File: src/rtl/ttl_74597_pkg.sv
// Shared types for the 74597 PISO register: shift-register operation decode and default width.
package ttl_74597_pkg;

  localparam int TTL_74597_WIDTH = 8;

  typedef enum logic [1:0] {
    SR_HOLD  = 2'd0,
    SR_SHIFT = 2'd1,
    SR_LOAD  = 2'd2
  } sr_op_e;

  // Parallel load outranks shifting when both are requested on the same edge.
  function automatic sr_op_e sr_op(input logic load_bar, input logic shift_en);
    if (!load_bar) begin
      return SR_LOAD;
    end else if (shift_en) begin
      return SR_SHIFT;
    end
    return SR_HOLD;
  endfunction

endpackage

File: src/rtl/ttl_74597_storage.sv
// Input storage register: WIDTH-bit enable register with synchronous clear.
// Latency: D visible on q one edge after en. Backpressure: none, en is a plain capture strobe.
module ttl_74597_storage
  import ttl_74597_pkg::*;
#(
  parameter int WIDTH = TTL_74597_WIDTH
) (
  input  logic             clk,
  input  logic             clear,
  input  logic             en,
  input  logic [WIDTH-1:0] d,
  output logic [WIDTH-1:0] q
);

  always_ff @(posedge clk) begin
    if (clear) begin
      q <= '0;
    end else if (en) begin
      q <= d;
    end
  end

endmodule

File: src/rtl/ttl_74597.sv
// 74597 parallel-in serial-out shift register with input storage; MSB-first on Q_H, cascade via Serial_In.
// Latency: D to Q_H is 2 edges (store, load); one bit per Shift_En edge. Backpressure: none.
// Define TTL_74597_COMPLEMENT_OUT_EN to add the Q_H_bar output.
module ttl_74597
  import ttl_74597_pkg::*;
#(
  parameter int WIDTH      = TTL_74597_WIDTH,
  parameter int DELAY_RISE = 0,
  parameter int DELAY_FALL = 0
) (
  input  logic             Clk,
  input  logic             Clear,
  input  logic             Store_En,
  input  logic             Load_bar,
  input  logic             Shift_En,
  input  logic             Serial_In,
  input  logic [WIDTH-1:0] D,
  output logic             Q_H
`ifdef TTL_74597_COMPLEMENT_OUT_EN
  ,
  output logic             Q_H_bar
`endif
);

  logic [WIDTH-1:0] store_q;
  logic [WIDTH-1:0] shift_q;
  sr_op_e           op;

  ttl_74597_storage #(
    .WIDTH(WIDTH)
  ) u_storage (
    .clk  (Clk),
    .clear(Clear),
    .en   (Store_En),
    .d    (D),
    .q    (store_q)
  );

  always_comb begin
    op = sr_op(Load_bar, Shift_En);
  end

  // Load takes the storage value from before this edge, so a same-edge store is not seen.
  always_ff @(posedge Clk) begin
    if (Clear) begin
      shift_q <= '0;
    end else begin
      case (op)
        SR_LOAD:  shift_q <= store_q;
        SR_SHIFT: shift_q <= {shift_q[WIDTH-2:0], Serial_In};
        default:  shift_q <= shift_q;
      endcase
    end
  end

  wire q_h_out;
  wire q_h_bar_out;

  // Board-level timing only applies when a nonzero delay is requested.
  generate
    if (DELAY_RISE == 0 && DELAY_FALL == 0) begin : g_nodly
      assign q_h_out     = shift_q[WIDTH-1];
      assign q_h_bar_out = ~shift_q[WIDTH-1];
    end else begin : g_dly
      assign #(DELAY_RISE, DELAY_FALL) q_h_out     = shift_q[WIDTH-1];
      assign #(DELAY_RISE, DELAY_FALL) q_h_bar_out = ~shift_q[WIDTH-1];
    end
  endgenerate

  assign Q_H = q_h_out;

`ifdef TTL_74597_COMPLEMENT_OUT_EN
  assign Q_H_bar = q_h_bar_out;
`else
  logic unused_q_h_bar;
  assign unused_q_h_bar = q_h_bar_out;
`endif

endmodule

File: config.mk
export PLATFORM = asap7
export DESIGN_NAME = ttl_74597
export DESIGN_NICKNAME = d
export VERILOG_FILES = /design/src/rtl/ttl_74597_pkg.sv /design/src/rtl/ttl_74597_storage.sv /design/src/rtl/ttl_74597.sv
export SDC_FILE = /design/constraint.sdc
export NUM_CORES = 1
export LEC_CHECK = 0
export BUFFER_PORTS_ARGS = -buffer_cell BUFx3_ASAP7_75t_R
export CAP_MARGIN = 0
export CORE_MARGIN = 3
export CORE_UTILIZATION = 45
export CORNER = TC
export DETAILED_ROUTE_END_ITERATION = 8
export PLACE_DENSITY = 0.68
export REMOVE_ABC_BUFFERS = 1
export SLEW_MARGIN = 20
export SYNTH_ARGS = -nofsm -noshare
export SYNTH_HDL_FRONTEND = slang
export SYNTH_SLANG_ARGS = --single-unit
File: constraint.sdc
# times in ps, capacitances in fF
create_clock -name Clk -period 156 [get_ports Clk]
set_clock_uncertainty 20 [all_clocks]
set_input_delay 7.8 -clock Clk [delete_from_list [all_inputs] [get_ports Clk]]
set_output_delay 7.8 -clock Clk [all_outputs]
set_load 1 [all_outputs]
File: asap7_excerpts/config.mk
# Excerpt of asap7/config.mk
# A value set with ?= is a default, which the design's own settings replace.
export DONT_USE_CELLS          = *x1p*_ASAP7* *xp*_ASAP7*
export DONT_USE_CELLS          += SDF* ICG*
export IO_PLACER_H             ?= M4
export IO_PLACER_V             ?= M5
export PLACE_DENSITY ?= 0.60
export MIN_ROUTING_LAYER       ?= M2
export MIN_CLK_ROUTING_LAYER   ?= M4
export MAX_ROUTING_LAYER       ?= M7
File: asap7_excerpts/tech.lef
# Excerpt of asap7/lef/asap7_tech_1x_201209.lef
LAYER M1
  TYPE ROUTING ;
  DIRECTION VERTICAL ;
  PITCH 0.036 ;
  WIDTH 0.018 ;
END M1
LAYER M2
  TYPE ROUTING ;
  DIRECTION HORIZONTAL ;
  WIDTH 0.018 ;
  PITCH 0.045 0.036 ;
END M2
LAYER M3
  TYPE ROUTING ;
  DIRECTION VERTICAL ;
  PITCH 0.036 ;
  WIDTH 0.018 ;
END M3
LAYER M4
  TYPE ROUTING ;
  DIRECTION HORIZONTAL ;
  PITCH 0.048 ;
  WIDTH 0.024 ;
END M4
LAYER M5
  TYPE ROUTING ;
  DIRECTION VERTICAL ;
  PITCH 0.048 ;
  WIDTH 0.024 ;
END M5
LAYER M6
  TYPE ROUTING ;
  DIRECTION HORIZONTAL ;
  PITCH 0.064 ;
  WIDTH 0.032 ;
END M6
LAYER M7
  TYPE ROUTING ;
  DIRECTION VERTICAL ;
  PITCH 0.064 ;
  WIDTH 0.032 ;
  TYPE ROUTING ;
  DIRECTION VERTICAL ;
END M7
# Excerpt of asap7/lef/asap7sc7p5t_28_R_1x_220121a.lef
SITE asap7sc7p5t
  CLASS CORE ;
  SIZE 0.054 BY 0.270 ;
END asap7sc7p5t
File: asap7_excerpts/setRC.tcl
# Excerpt of asap7/setRC.tcl
# Resistance in kohm and capacitance in fF, per um of wire. Final timing uses extracted values instead.
set_layer_rc -layer M2 -resistance 4.62311E-02 -capacitance 1.84542E-01
set_layer_rc -layer M3 -resistance 3.63251E-02 -capacitance 1.53955E-01
set_layer_rc -layer M4 -resistance 2.03083E-02 -capacitance 1.89434E-01
set_layer_rc -layer M5 -resistance 1.93005E-02 -capacitance 1.71593E-01
set_layer_rc -layer M6 -resistance 1.18619E-02 -capacitance 1.76146E-01
set_layer_rc -layer M7 -resistance 1.25311E-02 -capacitance 1.47030E-01
set_wire_rc -signal -resistance 3.23151E-02 -capacitance 1.73323E-01
set_wire_rc -clock -resistance 5.13971E-02 -capacitance 1.44549E-01
File: asap7_excerpts/cells.lib
/* Excerpt of the cell library that the flow read, with its values unchanged. It holds, for a
   selection of cell families, the type with the most instances after synthesis of run 1. It also
   covers part of the worst setup path after layout of run 1. Delay tables are given for some arcs
   of that path, cut to the rows and columns near its slews and loads. Units and nominal conditions,
   the same in each file, are given once. Everything else is left out. */
/* asap7/lib/NLDM/asap7sc7p5t_INVBUF_RVT_TT_nldm_220122.lib.gz */
library (asap7sc7p5t_INVBUF_RVT_TT_nldm_211120) {
  delay_model : table_lookup;
  capacitive_load_unit (1,ff);
  leakage_power_unit : "1pW";
  time_unit : "1ps";
  voltage_unit : "1V";
  nom_temperature : 25;
  nom_voltage : 0.7;
  operating_conditions (PVT_0P7V_25C) {
    process : 1;
    temperature : 25;
    voltage : 0.7;
  }
  lu_table_template (delay_template_7x7_x1) {
    variable_1 : input_net_transition;
    variable_2 : total_output_net_capacitance;
  }
  cell (BUFx3_ASAP7_75t_R) {
    area : 0.08748;
    pin (Y) {
      direction : output;
      function : "A";
      timing () {
        related_pin : "A";
        timing_sense : positive_unate;
        timing_type : combinational;
        cell_rise (delay_template_7x7_x1) {
          index_1 ("5, 10, 20, 40");
          index_2 ("1.44, 2.88");
          values ( \
            "15.3359, 17.743", \
            "17.108, 19.5031", \
            "20.3993, 22.7706", \
            "25.6271, 28.069" \
          );
        }
      }
    }
    pin (A) {
      direction : input;
      capacitance : 0.62959;
    }
  }
  cell (INVx1_ASAP7_75t_R) {
    area : 0.04374;
    pin (Y) {
      direction : output;
      function : "!A";
      timing () {
        related_pin : "A";
        timing_sense : negative_unate;
        timing_type : combinational;
        cell_rise (delay_template_7x7_x1) {
          index_1 ("10, 20, 40");
          index_2 ("0.72, 1.44, 2.88");
          values ( \
            "8.69936, 11.6159, 17.3129", \
            "11.5932, 15.2686, 21.1646", \
            "15.6899, 20.6986, 28.2361" \
          );
        }
      }
    }
    pin (A) {
      direction : input;
      capacitance : 0.619928;
    }
  }
}
/* asap7/lib/NLDM/asap7sc7p5t_OA_RVT_TT_nldm_211120.lib.gz */
library (asap7sc7p5t_OA_RVT_TT_nldm_211120) {
  cell (OA211x2_ASAP7_75t_R) {
    area : 0.11664;
    leakage_power () {
      value : 158.446;
    }
    pin (Y) {
      direction : output;
      function : "(A1 * B * C) + (A2 * B * C)";
    }
    pin (A1) {
      direction : input;
      capacitance : 0.488092;
    }
    pin (A2) {
      direction : input;
      capacitance : 0.516908;
    }
    pin (B) {
      direction : input;
      capacitance : 0.393812;
    }
    pin (C) {
      direction : input;
      capacitance : 0.404454;
    }
  }
}
/* asap7/lib/NLDM/asap7sc7p5t_SEQ_RVT_TT_nldm_220123.lib */
library (asap7sc7p5t_SEQ_RVT_TT_nldm_220123) {
  lu_table_template (delay_template_7x7) {
    variable_1 : input_net_transition;
    variable_2 : total_output_net_capacitance;
  }
  cell (DFFHQNx1_ASAP7_75t_R) {
    area : 0.2916;
    leakage_power () {
      value : 229.737;
    }
    pin (QN) {
      direction : output;
      function : "IQN";
      timing () {
        related_pin : "CLK";
        timing_sense : non_unate;
        timing_type : rising_edge;
        cell_fall (delay_template_7x7) {
          index_1 ("20, 40, 80");
          index_2 ("0.72, 1.44, 2.88");
          values ( \
            "50.4067, 55.6394, 63.9543", \
            "56.0443, 61.2689, 69.5821", \
            "63.7522, 69.0054, 77.3232" \
          );
        }
      }
    }
    pin (CLK) {
      direction : input;
      capacitance : 0.474736;
    }
    pin (D) {
      direction : input;
      capacitance : 0.558822;
    }
    ff (IQN,IQNN) {
      clocked_on : "CLK";
      next_state : "!D";
    }
  }
}
/* asap7/lib/NLDM/asap7sc7p5t_SIMPLE_RVT_TT_nldm_211120.lib.gz */
library (asap7sc7p5t_SIMPLE_RVT_TT_nldm_211120) {
  cell (NAND2x1_ASAP7_75t_R) {
    area : 0.08748;
    leakage_power () {
      value : 91.2355;
    }
    pin (Y) {
      direction : output;
      function : "(!A) + (!B)";
    }
    pin (A) {
      direction : input;
      capacitance : 0.990183;
    }
    pin (B) {
      direction : input;
      capacitance : 0.990331;
    }
  }
}
# Yosys cells after proc, flatten, opt, wreduce, memory -nomap -nowiden
# Index checks and enable logic that the tools add are counted.
# word_totals
ff_bits,16
inputBits,14
word_cells,11
# op_classes
eq_ne,2
n_mux,6
n_reduce_logical,1
# ops
cell,n
$pmux W8 S2,1
$mux W2,3
$eq A2 B1 Y1 const B,1
$eq A2 B2 Y1 const B,1
$mux W1,2
$reduce_bool A2 Y1,1

# Longest topological paths before layout
# Gate-level depths: netlist of run 1.
# depth
ltp_word,5
depth_mapped,4
mapped_depth_nobuf,3

# Hierarchy
# From an unflattened synthesis of run 1, not the netlist that was laid out.
# unflattened
cells_unflattened,90
area_unflattened_um2,11.591
# by_module_without_submodules
module,instances,cells_per_inst,area_each_um2,seq_area_each_um2
ttl_74597,1,48,6.182,2.333
ttl_74597_storage,1,42,5.409,2.333

# Least setup slack after synthesis of run 1
# No wires, ideal clock.
# synth_timing
path_type,register -> register
startpoint,reg shift_q[5]
endpoint,reg shift_q[6]
arrival_time_ps,104.8
required_ps,115.0
path_slack_ps,10.2
path_stages_with_launch,4
n_path_buf,0
cell_sequence,DFFHQNx1 -> AND2x2 -> AO21x1 -> OAI21x1
# synth_via
elab_chain_len,1
# synth_lines
item,line,text
start: declaration,ttl_74597.sv:26,logic [WIDTH-1:0] shift_q;
start signal: assignment,ttl_74597.sv:49,SR_LOAD: shift_q <= store_q;
start signal: assignment,ttl_74597.sv:50,"SR_SHIFT: shift_q <= {shift_q[WIDTH-2:0], Serial_In};"
start signal: assignment,ttl_74597.sv:51,default: shift_q <= shift_q;
$pmux W8 S2,ttl_74597.sv:48,case (op)
# Every way passes these cells.
# A chain may end at the register's enable or synchronous reset.

# Final worst setup path of run 1
# layout_timing
startpoint,reg shift_q[7]
endpoint,out Q_H
# layout_lines
item,line,text
end: declaration,ttl_74597.sv:18,output logic Q_H
# No word-level cell between the ends.

# The excerpt's cells in the synthesized netlist of run 1
# synth_cell_usage
cell,n,area_um2
DFFHQNx1,16,4.666
OA211x2,9,1.050
NAND2x1,9,0.787
INVx1,3,0.131
BUFx3,2,0.175
types not in the excerpt (10),34,3.397
all cells,73,10.206

# Worst setup path after layout of run 1, arc by arc
# Loads are pin plus wire capacitance. Wire resistance can move a delay away from a plain table lookup.
# layout_path_start
path_type,register -> output
launch_clk_at_ps,43.6
# layout_arcs
cell,pins,edges,wire_delay_in_ps,in_slew_ps,fanout,load_cap_fF,cell_delay_ps
DFFHQNx1,CLK to QN,rise to fall,0.0,28.6,2,1.39,57.7
INVx1,A to Y,fall to rise,0.1,24.5,1,0.64,12.1
BUFx3,A to Y,rise to rise,0.0,12.8,1,1.26,17.7
# layout_path_end
arrival_time_ps,131.3
required_ps,128.2
path_slack_ps,-3.1

==> out/results.txt, run 1 <==
The number of nets in the layout came out at 135. Dividing total power by cell area gives a power density of 17800 nW/um^2. TritonCTS built the clock tree. The total die area was 116 um^2. The share of layout cells above drive strength 1 came out at 0.583. For this run, the detailed router's first-pass iteration total came to 2. The total overflow left after global routing is 0. The tools report the insertion delay to the later sink of the worst-skew pair as 44 ps. STA classifies the critical path startpoint as a register. The number of pins exceeding their max-slew limit in the final report was 0. The final RePlAce weighted congestion was 0.456; the number of vias after detailed routing was 784. Leaving out fill and tap cells, the most frequent cell in the layout is BUFx2_ASAP7_75t_R.

The layout overhead on the synthesized area works out to 43.9%. The netlist uses 15 different library cells. Total power for the finished layout comes to 262 uW. The final cell area excluding filler cells was 14.7 um^2. The tools report the library cell used as clock root buffer as BUFx2_ASAP7_75t_R. Registers take 4.67 um^2. The repair_antennas step left the layout with diodes totalling 0. The via count of the first global-routing pass was 822; the total negative slack for setup checks was -3.12 ps. Together, buffers and inverters on the worst path number 2. After clock tree synthesis, the clock-pin slew on the worst setup and hold paths is 30 ps. The die width was 10.8 um.

For the number of warnings printed during yosys synthesis, the log shows 1. The worst path in the final design needs a cycle of 159 ps, including I/O delays and setup. The layout filler cell count is 105, and the stage delay of the slowest cell on the critical path is 58 ps. The run gives 16 as the sink count of the clock tree. The logs give 1 for the maximum level of the CTS H-tree and 0 for the number of remaining DRC errors.

The worst-path maximum fanout is 2. The final reports fail on setup timing. The cell area after technology mapping was 10.2 um^2.

Half-perimeter wire length of the detailed placement result: 142 um. The critical path's top delay family is flip-flops. The tightest min-delay check is of the in -> reg type. Setup repair after global routing could not meet its margin everywhere.

The critical path goes through INVx1 -> BUFx3. The height of the die is 10.8 um. The tools report the number of hold violations in the final report as 0. The setup path with the least slack is of type reg -> out. Entering global routing, the biggest net connects 17 pins.

In this run the remaining antenna-violating nets after routing total 0. Dividing the detail-routed via count by the number of cells gives 5.16. The run gives 0.854 as the relative max-transition margin. After synthesis the netlist holds a flip-flop and latch count of 16. For the worst setup path, the data arrival time is 131 ps.

The share of the cycle needed by the critical path after routing was 1.02; the highest achievable clock rate was 6280 MHz. The average instance in the mapped netlist occupies 0.140 um^2. In this run the cell area measured after placement is 11.9 um^2. The standard-cell row count came out at 16. For this design the top-level I/O count stands at 15. Area of the multi-input gates: 4.81 um^2. Effective utilization at floorplan: 0.503. The total routing usage reported by global routing was 0.0238; the total of buffers placed on input and output ports was 14. For the maximum buffer depth of the clock tree, the log shows 2. The total wirelength of the detailed-routed design was 212 um; the number of gates resized after CTS was 0. For this design the static power due to leakage is 12.2 nW.

The CTS buffer count came out at 3. In the layout the commonest cells are BUFx2_ASAP7_75t_R, DFFHQNx1_ASAP7_75t_R, BUFx3_ASAP7_75t_R, NAND2x1_ASAP7_75t_R, OA211x2_ASAP7_75t_R. For the worst setup path, the data required time is 128 ps. The area of the core is 20.3 um^2. Max-cap violations in this run came to 0.

The sequential area share after synthesis came out at 0.457. The first global-routing pass estimated 340 um of wire. On the critical path, the stage with the largest delay is an instance of DFFHQNx1_ASAP7_75t_R. For the final hold slack, the log shows 2.64 ps.

STA classifies the critical path endpoint as a primary output. Counting every instance in the synthesized netlist gives 73. The number of setup violations in the final report was 1; the iteration-0 DRC count of the detailed router was 17. The flow ran to the end, but the final reports show violations. The slack of the critical path came out at -3.12 ps.

Across the VDD grid, the largest voltage drop is 0.00633 V. The average wire per standard cell is 1.39 um. For the pin with the worst max-slew slack, the measured transition is 46.6 ps.
==> metrics by stage <==
step                      utilization  setup WS (ps)  std cells
final                           0.723          -3.12        152
after global routing            0.723          -10.3        152
after CTS                       0.719          -4.29        151
after detailed placement        0.588           6.52        115
after global placement          0.588           6.92        115
after floorplan                     -           10.2         69
==> area by class of cell <==
cell class | instances | share of cell area
timing repair buffer | 47 | 0.248
inverter | 5 | 0.0199
clock buffer | 4 | 0.0228
sequential | 16 | 0.318
multi-input combinational | 48 | 0.328
tap | 32 | 0.0636
==> worst paths after layout <==
path	startpoint	slack, ps	cells after the start	endpoint
max	shift_q[7]	-3	2	Q_H
min	Clear	3	5	shift_q[1]
max reg2reg	shift_q[0]	4	3	shift_q[0]
min reg2reg	u_storage.q[3]	43	2	shift_q[3]
==> where the power goes <==
group | internal, mW | leakage (nW) | switching (mW) | total, mW
Combinational | 0.0342 | 8.20 | 0.0222 | 0.0563
Sequential | 0.130 | 3.62 | 0.00497 | 0.135
Clock | 0.0315 | 0.341 | 0.0392 | 0.0707
Total | 0.195 | 12.2 | 0.0663 | 0.262
==> worst reg2reg max path, stage delays in order, from the launching register on <==
cell and delay [ps]:
DFFHQNx1_ASAP7_75t_R 56, OA211x2_ASAP7_75t_R 35, AOI211x1_ASAP7_75t_R 14, BUFx2_ASAP7_75t_R 20
==> synthesized netlist by cell type <==
cell | number | area (um^2)
INVx3_ASAP7_75t_R | 1 | 0.0729
INVx1_ASAP7_75t_R | 3 | 0.131
OAI21x1_ASAP7_75t_R | 7 | 0.816
BUFx4f_ASAP7_75t_R | 1 | 0.117
NAND2x2_ASAP7_75t_R | 1 | 0.146
DFFHQNx1_ASAP7_75t_R | 16 | 4.67
INVx4_ASAP7_75t_R | 1 | 0.0875
NAND2x1_ASAP7_75t_R | 9 | 0.787
OA211x2_ASAP7_75t_R | 9 | 1.05
BUFx6f_ASAP7_75t_R | 1 | 0.146
AO21x1_ASAP7_75t_R | 7 | 0.612
OR3x1_ASAP7_75t_R | 7 | 0.612
AOI211x1_ASAP7_75t_R | 1 | 0.175
BUFx3_ASAP7_75t_R | 2 | 0.175
AND2x2_ASAP7_75t_R | 7 | 0.612
==> routing by layer <==
metal / vias up / wire length [um] / track usage
M1: 344 / - / -
M2: 401 / 65 / 0.0369
M3: 26 / 96 / 0.0433
M4: 13 / 30 / 0.0220
M5: 0 / 19 / 0.0168
M6: 0 / 0 / 0
M7: - / 0 / 0
==> state kept, by name, summed over array words and instances (netlist names) <==
register	count
u_storage.q	8
shift_q	8
==> kinds of logic after synthesis <==
| kind of cell | Yosys count | synth area share |
|---|---|---|
| buffers and inverters | 9 | 0.0714 |
| and+or+nand+nor | 24 | 0.211 |
| DFF | 16 | 0.457 |
| AOI/OAI and AO/OA | 24 | 0.260 |
==> what timing repair did <==
item                                    CTS  global route
endpoints found under the hold margin    16             0
endpoints found under the setup margin    1             1
cloned                                    0             0
setup buffers                             0             1
hold buffers                             32             0
(Power assumes the default switching activity.)
==> inputs of run 2 (changes only) <==
- CORE_UTILIZATION: 45 -> 50
- PLACE_DENSITY: 0.68 -> 0.74
==> out/results.txt, run 2 (synthesis results as in run 1) <==
The run finished, with violations left. Violated checks: hold timing, setup timing (was setup timing). The slowest library cell on the worst path is DFFHQNx1_ASAP7_75t_R (unchanged).

The static leakage power was 11.9 nW (was 12.2 nW); the remaining antenna violation count after routing was 0 (unchanged). Commonest cells after routing, fill and taps aside: BUFx2_ASAP7_75t_R, DFFHQNx1_ASAP7_75t_R, BUFx3_ASAP7_75t_R, NAND2x1_ASAP7_75t_R, OA211x2_ASAP7_75t_R (unchanged). The tools report the worst hold path startpoint as Shift_En (was Clear). The share of the cycle needed by the critical path after routing works out to 1.02 (about the same). The half-perimeter wire length of the detailed placement result was 139 um (was 142 um); the die width was 10.5 um (was 10.8 um). For the highest achievable clock rate, the log shows 6300 MHz (was 6280 MHz). TritonCTS built the clock tree.

The sink of the worst hold path is shift_q[0] (was shift_q[1]). Number of setup violations in the final report: 1 (unchanged). Setup repair after global routing could not meet its margin everywhere. The final cell area excluding filler cells is 14.5 um^2 (was 14.7 um^2). The launch instance of the worst register-to-register path was u_storage.q[2] (was shift_q[0]). The layout filler cell count is 87 (was 105), and the total routing usage reported by global routing is 0.0259 (was 0.0238). End of the worst register-to-register path: u_storage.q[2] (was shift_q[0]).

The final RePlAce weighted congestion is 0.474 (was 0.456). The number of vias after detailed routing was 813 (was 784); the clock-pin slew of the registers on the worst-case setup and hold paths was 29 ps (was 30 ps). The logs give 0 (unchanged) for the number of gates resized after CTS and -2.74 ps (was -3.12 ps) for the total negative slack for setup checks.

For the maximum VDD drop, the log shows 0.00565 V (was 0.00633 V). The tools report the combinational share of power as 0.212 (was 0.215). The tools report the library cell used as clock root buffer as BUFx2_ASAP7_75t_R (unchanged). The reported max-cap violation count is 0 (unchanged), and the overall power after layout is 260 uW (was 262 uW). The sink count of the clock tree is 16 (unchanged), and the standard-cell row count is 15 (was 16). For the total die area, the log shows 111 um^2 (was 116 um^2).

Series of cell instances along the critical path: INVx1 -> BUFx3 (unchanged). The pin count of the biggest net entering global routing is 17 (unchanged), and the switching fraction of total power is 0.252 (was 0.253). The CTS buffer count is 3 (unchanged).

The stage delay of the slowest cell on the critical path works out to 57 ps (was 58 ps). The total of buffers placed on input and output ports was 14 (unchanged). The via count of the first global-routing pass is 855 (was 822). The minimum setup slack after placement was 6.85 ps (was 6.52 ps); the transition time of the tightest slew-check pin was 45.9 ps (was 46.6 ps). Clock share of power: 0.269 (was 0.270). The combined flip-flop and latch cell area was 4.67 um^2 (unchanged); the height of the die was 10.5 um (was 10.8 um). The effective utilization at floorplan came out at 0.562 (was 0.503). The instance area at placement was 11.9 um^2 (about the same).

The startpoint kind of the worst setup timing path is a register (unchanged). The worst hold path cell count was 4 (was 5); the number of pins exceeding their max-slew limit in the final report was 0 (unchanged). The logs give 44 ps (about the same) for the insertion delay to the later sink of the worst-skew pair and -2.74 ps (was -3.12 ps) for the slack of the critical path.

The run gives 365 um (was 340 um) as the global-route wire length before repair. The total wirelength of the detailed-routed design was 208 um (was 212 um); the final cell utilization of the core was 0.797 (was 0.723). The run gives 0.518 (was 0.515) as the portion of total power attributed to sequential cells. The number of nets in the layout is 133 (was 135).

The layout overhead on the synthesized area is 41.7% (was 43.9%). The power per cell area was 18000 nW/um^2 (was 17800 nW/um^2). The average wire per standard cell is 1.41 um (was 1.39 um). For the post-placement cell count, the log shows 113 (was 115). For the maximum buffer depth of the clock tree, the log shows 2 (unchanged). The number of remaining DRC errors was 0 (unchanged); the maximum level of the CTS H-tree was 1 (unchanged). The run gives 0 (unchanged) as the post-CTS setup-driven buffer insertion count.

The class of the tightest hold or removal check was in -> reg (unchanged). The run gives 65.6 uW (was 66.3 uW) as the power dissipated by switching net loads. The required time at the endpoint of the critical path is 128 ps (about the same), and the detailed-route vias per instance is 5.49 (was 5.16). The run gives 11 (was 17) as the iteration-0 DRC count of the detailed router. The worst setup path category is reg -> out (unchanged).

The endpoint class of the critical path was a primary output (unchanged). The remaining global-route overflow is 0 (unchanged), and the relative max-transition margin is 0.857 (was 0.854). The tools report the area of the multi-input gates as 4.81 um^2 (unchanged).

The tools report the area of the core as 18.2 um^2 (was 20.3 um^2). The depth of the most critical reg-to-reg path works out to 3 (unchanged). The run gives 131 ps (about the same) as the arrival time reported for the critical path endpoint. The number of hold violations in the final report came out at 1 (was 0). Top flop regs: shift_q: 8 flops, u_storage.q: 8 flops (unchanged).

The reg-to-reg setup timing slack is 6 ps (was 4 ps), and the internal portion of total power is 195 uW (about the same). The number of standard cells in the final layout excluding fillers came out at 148 (was 152). The share of layout cells above drive strength 1 was 0.576 (was 0.583).

The length of the first detailed-routing pass in iterations was 2 (unchanged). The top-level I/O count is 15 (unchanged). The most common cell after layout, fill and taps aside is BUFx2_ASAP7_75t_R (unchanged). The buffer and inverter count on the worst path works out to 2 (unchanged). Critical path's top delay family: flip-flops (unchanged). Worst-path maximum fanout: 2 (unchanged).

The shortest clock period the worst path allows after layout is 159 ps (about the same). For the antenna cell count, the log shows 0 (unchanged). Final hold slack: -2.81 ps (was 2.64 ps).

The critical path depth in cells works out to 2 (unchanged).
==> run 2: changes by cell type in the layout (fill, tap and decap cells not counted), sizes merged <==
| cell | previous run | this run |
|---|---|---|
| BUF | 51 | 49 |
==> run 2: layer usage <==
metal,track usage,routed length [um],up-vias
M7,0,0,-
M6,0,0,0
M5,0.00878,4,0
M4,0.0250,36,10
M3,0.0533,102,38
M2,0.0400,64,425
M1,-,-,340
==> run 2: timing repair <==
item / in CTS / in global routing
gates cloned: 0 / 0
endpoints found under the setup margin: 1 / 2
pin swaps: 0 / 0
hold buffers: 32 / 0
endpoints found under the hold margin: 16 / 0
==> run 2: layout make-up <==
class / count / area share
Inverter: 5 / 0.0202
Timing Repair Buffer: 45 / 0.241
Tap cell: 30 / 0.0605
Sequential cell: 16 / 0.323
Multi-Input combinational cell: 48 / 0.333
Clock buffer: 4 / 0.0232
==> run 2: worst min-delay path: stages <==
cell                  delay [ps]
BUFx2_ASAP7_75t_R             13
BUFx3_ASAP7_75t_R             21
OA211x2_ASAP7_75t_R           27
AOI211x1_ASAP7_75t_R           9
==> run 2: power by group through the flow <==
stage | clock [mW] | sequential [mW] | combinational, mW
2_1_floorplan | 0 | 0.139 | 0.0272
3_3_place_gp | 0 | 0.139 | 0.0401
3_5_place_dp | 0 | 0.140 | 0.0404
4_1_cts | 0.0694 | 0.135 | 0.0549
5_1_grt | 0.0732 | 0.135 | 0.0581
6_report | 0.0701 | 0.135 | 0.0552
==> run 2: worst max-delay path by stage <==
stage	slack, ps	to	from
4_1_cts	-3	Q_H	shift_q[7]
2_1_floorplan	10	shift_q[6]	shift_q[5]
3_3_place_gp	7	shift_q[3]	shift_q[2]
6_report	-3	Q_H	shift_q[7]
5_1_grt	-9	Q_H	shift_q[7]
3_5_place_dp	7	shift_q[7]	shift_q[6]
==> inputs of run 3 (changes only) <==
- REMOVE_ABC_BUFFERS: 1 -> default
==> out/results.txt, run 3 (synthesis results as in run 1) <==
The layout filler cell count was 86 (was 87); the total die area was 111 um^2 (unchanged). Library cell used as clock root buffer: BUFx2_ASAP7_75t_R (unchanged). The global-route wire length before repair was 379 um (was 365 um); the half-perimeter wire length of the detailed placement result was 138 um (was 139 um). The final RePlAce weighted congestion is 0.457 (was 0.474), and the post-synthesis net count is 87. The run gives 0 (was 1) as the number of hold violations in the final report. Number of remaining DRC errors: 0 (unchanged). The share of the cycle needed by the critical path after routing is 1.00 (was 1.02).

The tools report the total wirelength of the detailed-routed design as 231 um (was 208 um). The number of standard cells in the final layout excluding fillers is 148 (unchanged). The tools report the post-CTS setup-driven buffer insertion count as 0 (unchanged). The detailed-route vias per instance is 5.47 (was 5.49).

The run gives 2 (unchanged) as the maximum buffer depth of the clock tree. Most common cell after layout, fill and taps aside: BUFx2_ASAP7_75t_R (unchanged). Static leakage power: 11.9 nW (about the same). For the reg-to-reg setup timing slack, the log shows 2 ps (was 6 ps). The run gives 0 (unchanged) as the reported max-cap violation count. Worst setup path category: reg -> out (unchanged).

Total of buffers placed on input and output ports: 14 (unchanged). The worst-path maximum fanout is 2 (unchanged), and the insertion delay to the later sink of the worst-skew pair is 42 ps (was 44 ps). The number of vias after detailed routing is 810 (was 813), and the die width is 10.5 um (unchanged). For the relative max-transition margin, the log shows 0.858 (was 0.857).

The run gives 4.67 um^2 (unchanged) as the combined flip-flop and latch cell area. The tools report the top-level I/O count as 15 (unchanged). Power per cell area: 17100 nW/um^2 (was 18000 nW/um^2). The height of the die came out at 10.5 um (unchanged).

The run gives -0.154 ps (was -2.74 ps) as the slack of the critical path. Class of the tightest hold or removal check: in -> reg (unchanged). The clock-pin slew of the registers on the worst-case setup and hold paths works out to 27 ps (was 29 ps). The final hold slack came out at 6.65 ps (was -2.81 ps). The iteration-0 DRC count of the detailed router was 33 (was 11); the post-placement cell count was 113 (unchanged). The CTS buffer count was 3 (unchanged). The flow ran to the end, but the final reports show violations. The overall power after layout was 246 uW (was 260 uW). Arrival time reported for the critical path endpoint: 128 ps (was 131 ps). Violated checks: setup timing (was hold timing, setup timing).

The shortest clock period the worst path allows after layout is 156 ps (was 159 ps). The number of nets in the layout is 134 (was 133), and the remaining global-route overflow is 0 (unchanged). The length of the first detailed-routing pass in iterations is 2 (unchanged).

Setup repair after global routing could not meet its margin everywhere. The standard-cell row count was 15 (unchanged); the instance area at placement was 11.9 um^2 (unchanged). The share of layout cells above drive strength 1 is 0.576 (unchanged), and the total routing usage reported by global routing is 0.0270 (was 0.0259).

For the number of gates resized after CTS, the log shows 0 (unchanged). The average wire per standard cell is 1.56 um (was 1.41 um), and the maximum VDD drop is 0.00737 V (was 0.00565 V). The area of the multi-input gates is 4.81 um^2 (unchanged).

The via count of the first global-routing pass was 844 (was 855). For the pin count of the biggest net entering global routing, the log shows 17 (unchanged). The startpoint kind of the worst setup timing path is a register (unchanged).

The run gives 0 (unchanged) as the number of pins exceeding their max-slew limit in the final report. The total negative slack for setup checks is -0.154 ps (was -2.74 ps), and the highest achievable clock rate is 6400 MHz (was 6300 MHz). Area of the core: 18.2 um^2 (unchanged).

The effective utilization at floorplan was 0.562 (unchanged). The minimum setup slack after placement came out at 6.17 ps (was 6.85 ps). The transition time of the tightest slew-check pin is 45.6 ps (was 45.9 ps), and the maximum level of the CTS H-tree is 1 (unchanged). For the remaining antenna violation count after routing, the log shows 0 (unchanged).

The tools report the sink count of the clock tree as 16 (unchanged). Worst hold path startpoint: Clear (was Shift_En). The launch instance of the worst register-to-register path was shift_q[0] (was u_storage.q[2]). For the number of setup violations in the final report, the log shows 1 (unchanged). The launch point of the worst path was shift_q[7] (unchanged). Top flop regs: shift_q: 8 flops, u_storage.q: 8 flops (unchanged).

The tools report the final cell area excluding filler cells as 14.4 um^2 (was 14.5 um^2). TritonCTS built the clock tree. For the required time at the endpoint of the critical path, the log shows 128 ps (about the same). The endpoint class of the critical path is a primary output (unchanged).

The antenna cell count was 0 (unchanged); the final cell utilization of the core was 0.794 (was 0.797). Commonest cells after routing, fill and taps aside: BUFx2_ASAP7_75t_R, DFFHQNx1_ASAP7_75t_R, BUFx3_ASAP7_75t_R, NAND2x1_ASAP7_75t_R, OA211x2_ASAP7_75t_R (unchanged). The layout overhead on the synthesized area came out at 41.3% (was 41.7%).
-- run 3: final timing paths --
check / depth (start not counted) / end
worst max register to register: 3 / shift_q[0]
worst max-delay path: 2 / Q_H
worst min register to register: 2 / shift_q[4]
worst min-delay path: 5 / shift_q[2]
-- run 3: where the power goes --
group | switching [mW] | internal, mW | total (mW)
Sequential | 0.00507 | 0.130 | 0.135
Clock | 0.0350 | 0.0200 | 0.0551
Combinational | 0.0226 | 0.0336 | 0.0563
-- run 3: repair_timing --
| action | CTS | global route |
|---|---|---|
| hold buffers | 31 | 1 |
| endpoints found under the setup margin | 1 | 1 |
| endpoints found under the hold margin | 16 | 1 |
-- run 3: final cells by class --
type	count	share of cell area
Multi-Input combinational cell	48	0.334
Sequential cell	16	0.324
Timing Repair Buffer	46	0.247
Tap cell	30	0.0607
Inverter	5	0.0202
Clock buffer	3	0.0152
-- run 3: worst max-delay path, stage by stage (launching register included) --
cell and delay [ps]:
DFFHQNx1_ASAP7_75t_R 56, INVx1_ASAP7_75t_R 12, BUFx3_ASAP7_75t_R 18
-- run 3: per-layer routing --
metal	global-route usage	routed length, um	vias up	part of all wire
M7	0	0	-	0
M4	0.0210	31	11	0.13
M2	0.0400	65	427	0.28
M6	0	0	0	0
M1	-	-	341	-
M3	0.0533	114	29	0.49
M5	0.0190	20	2	0.087
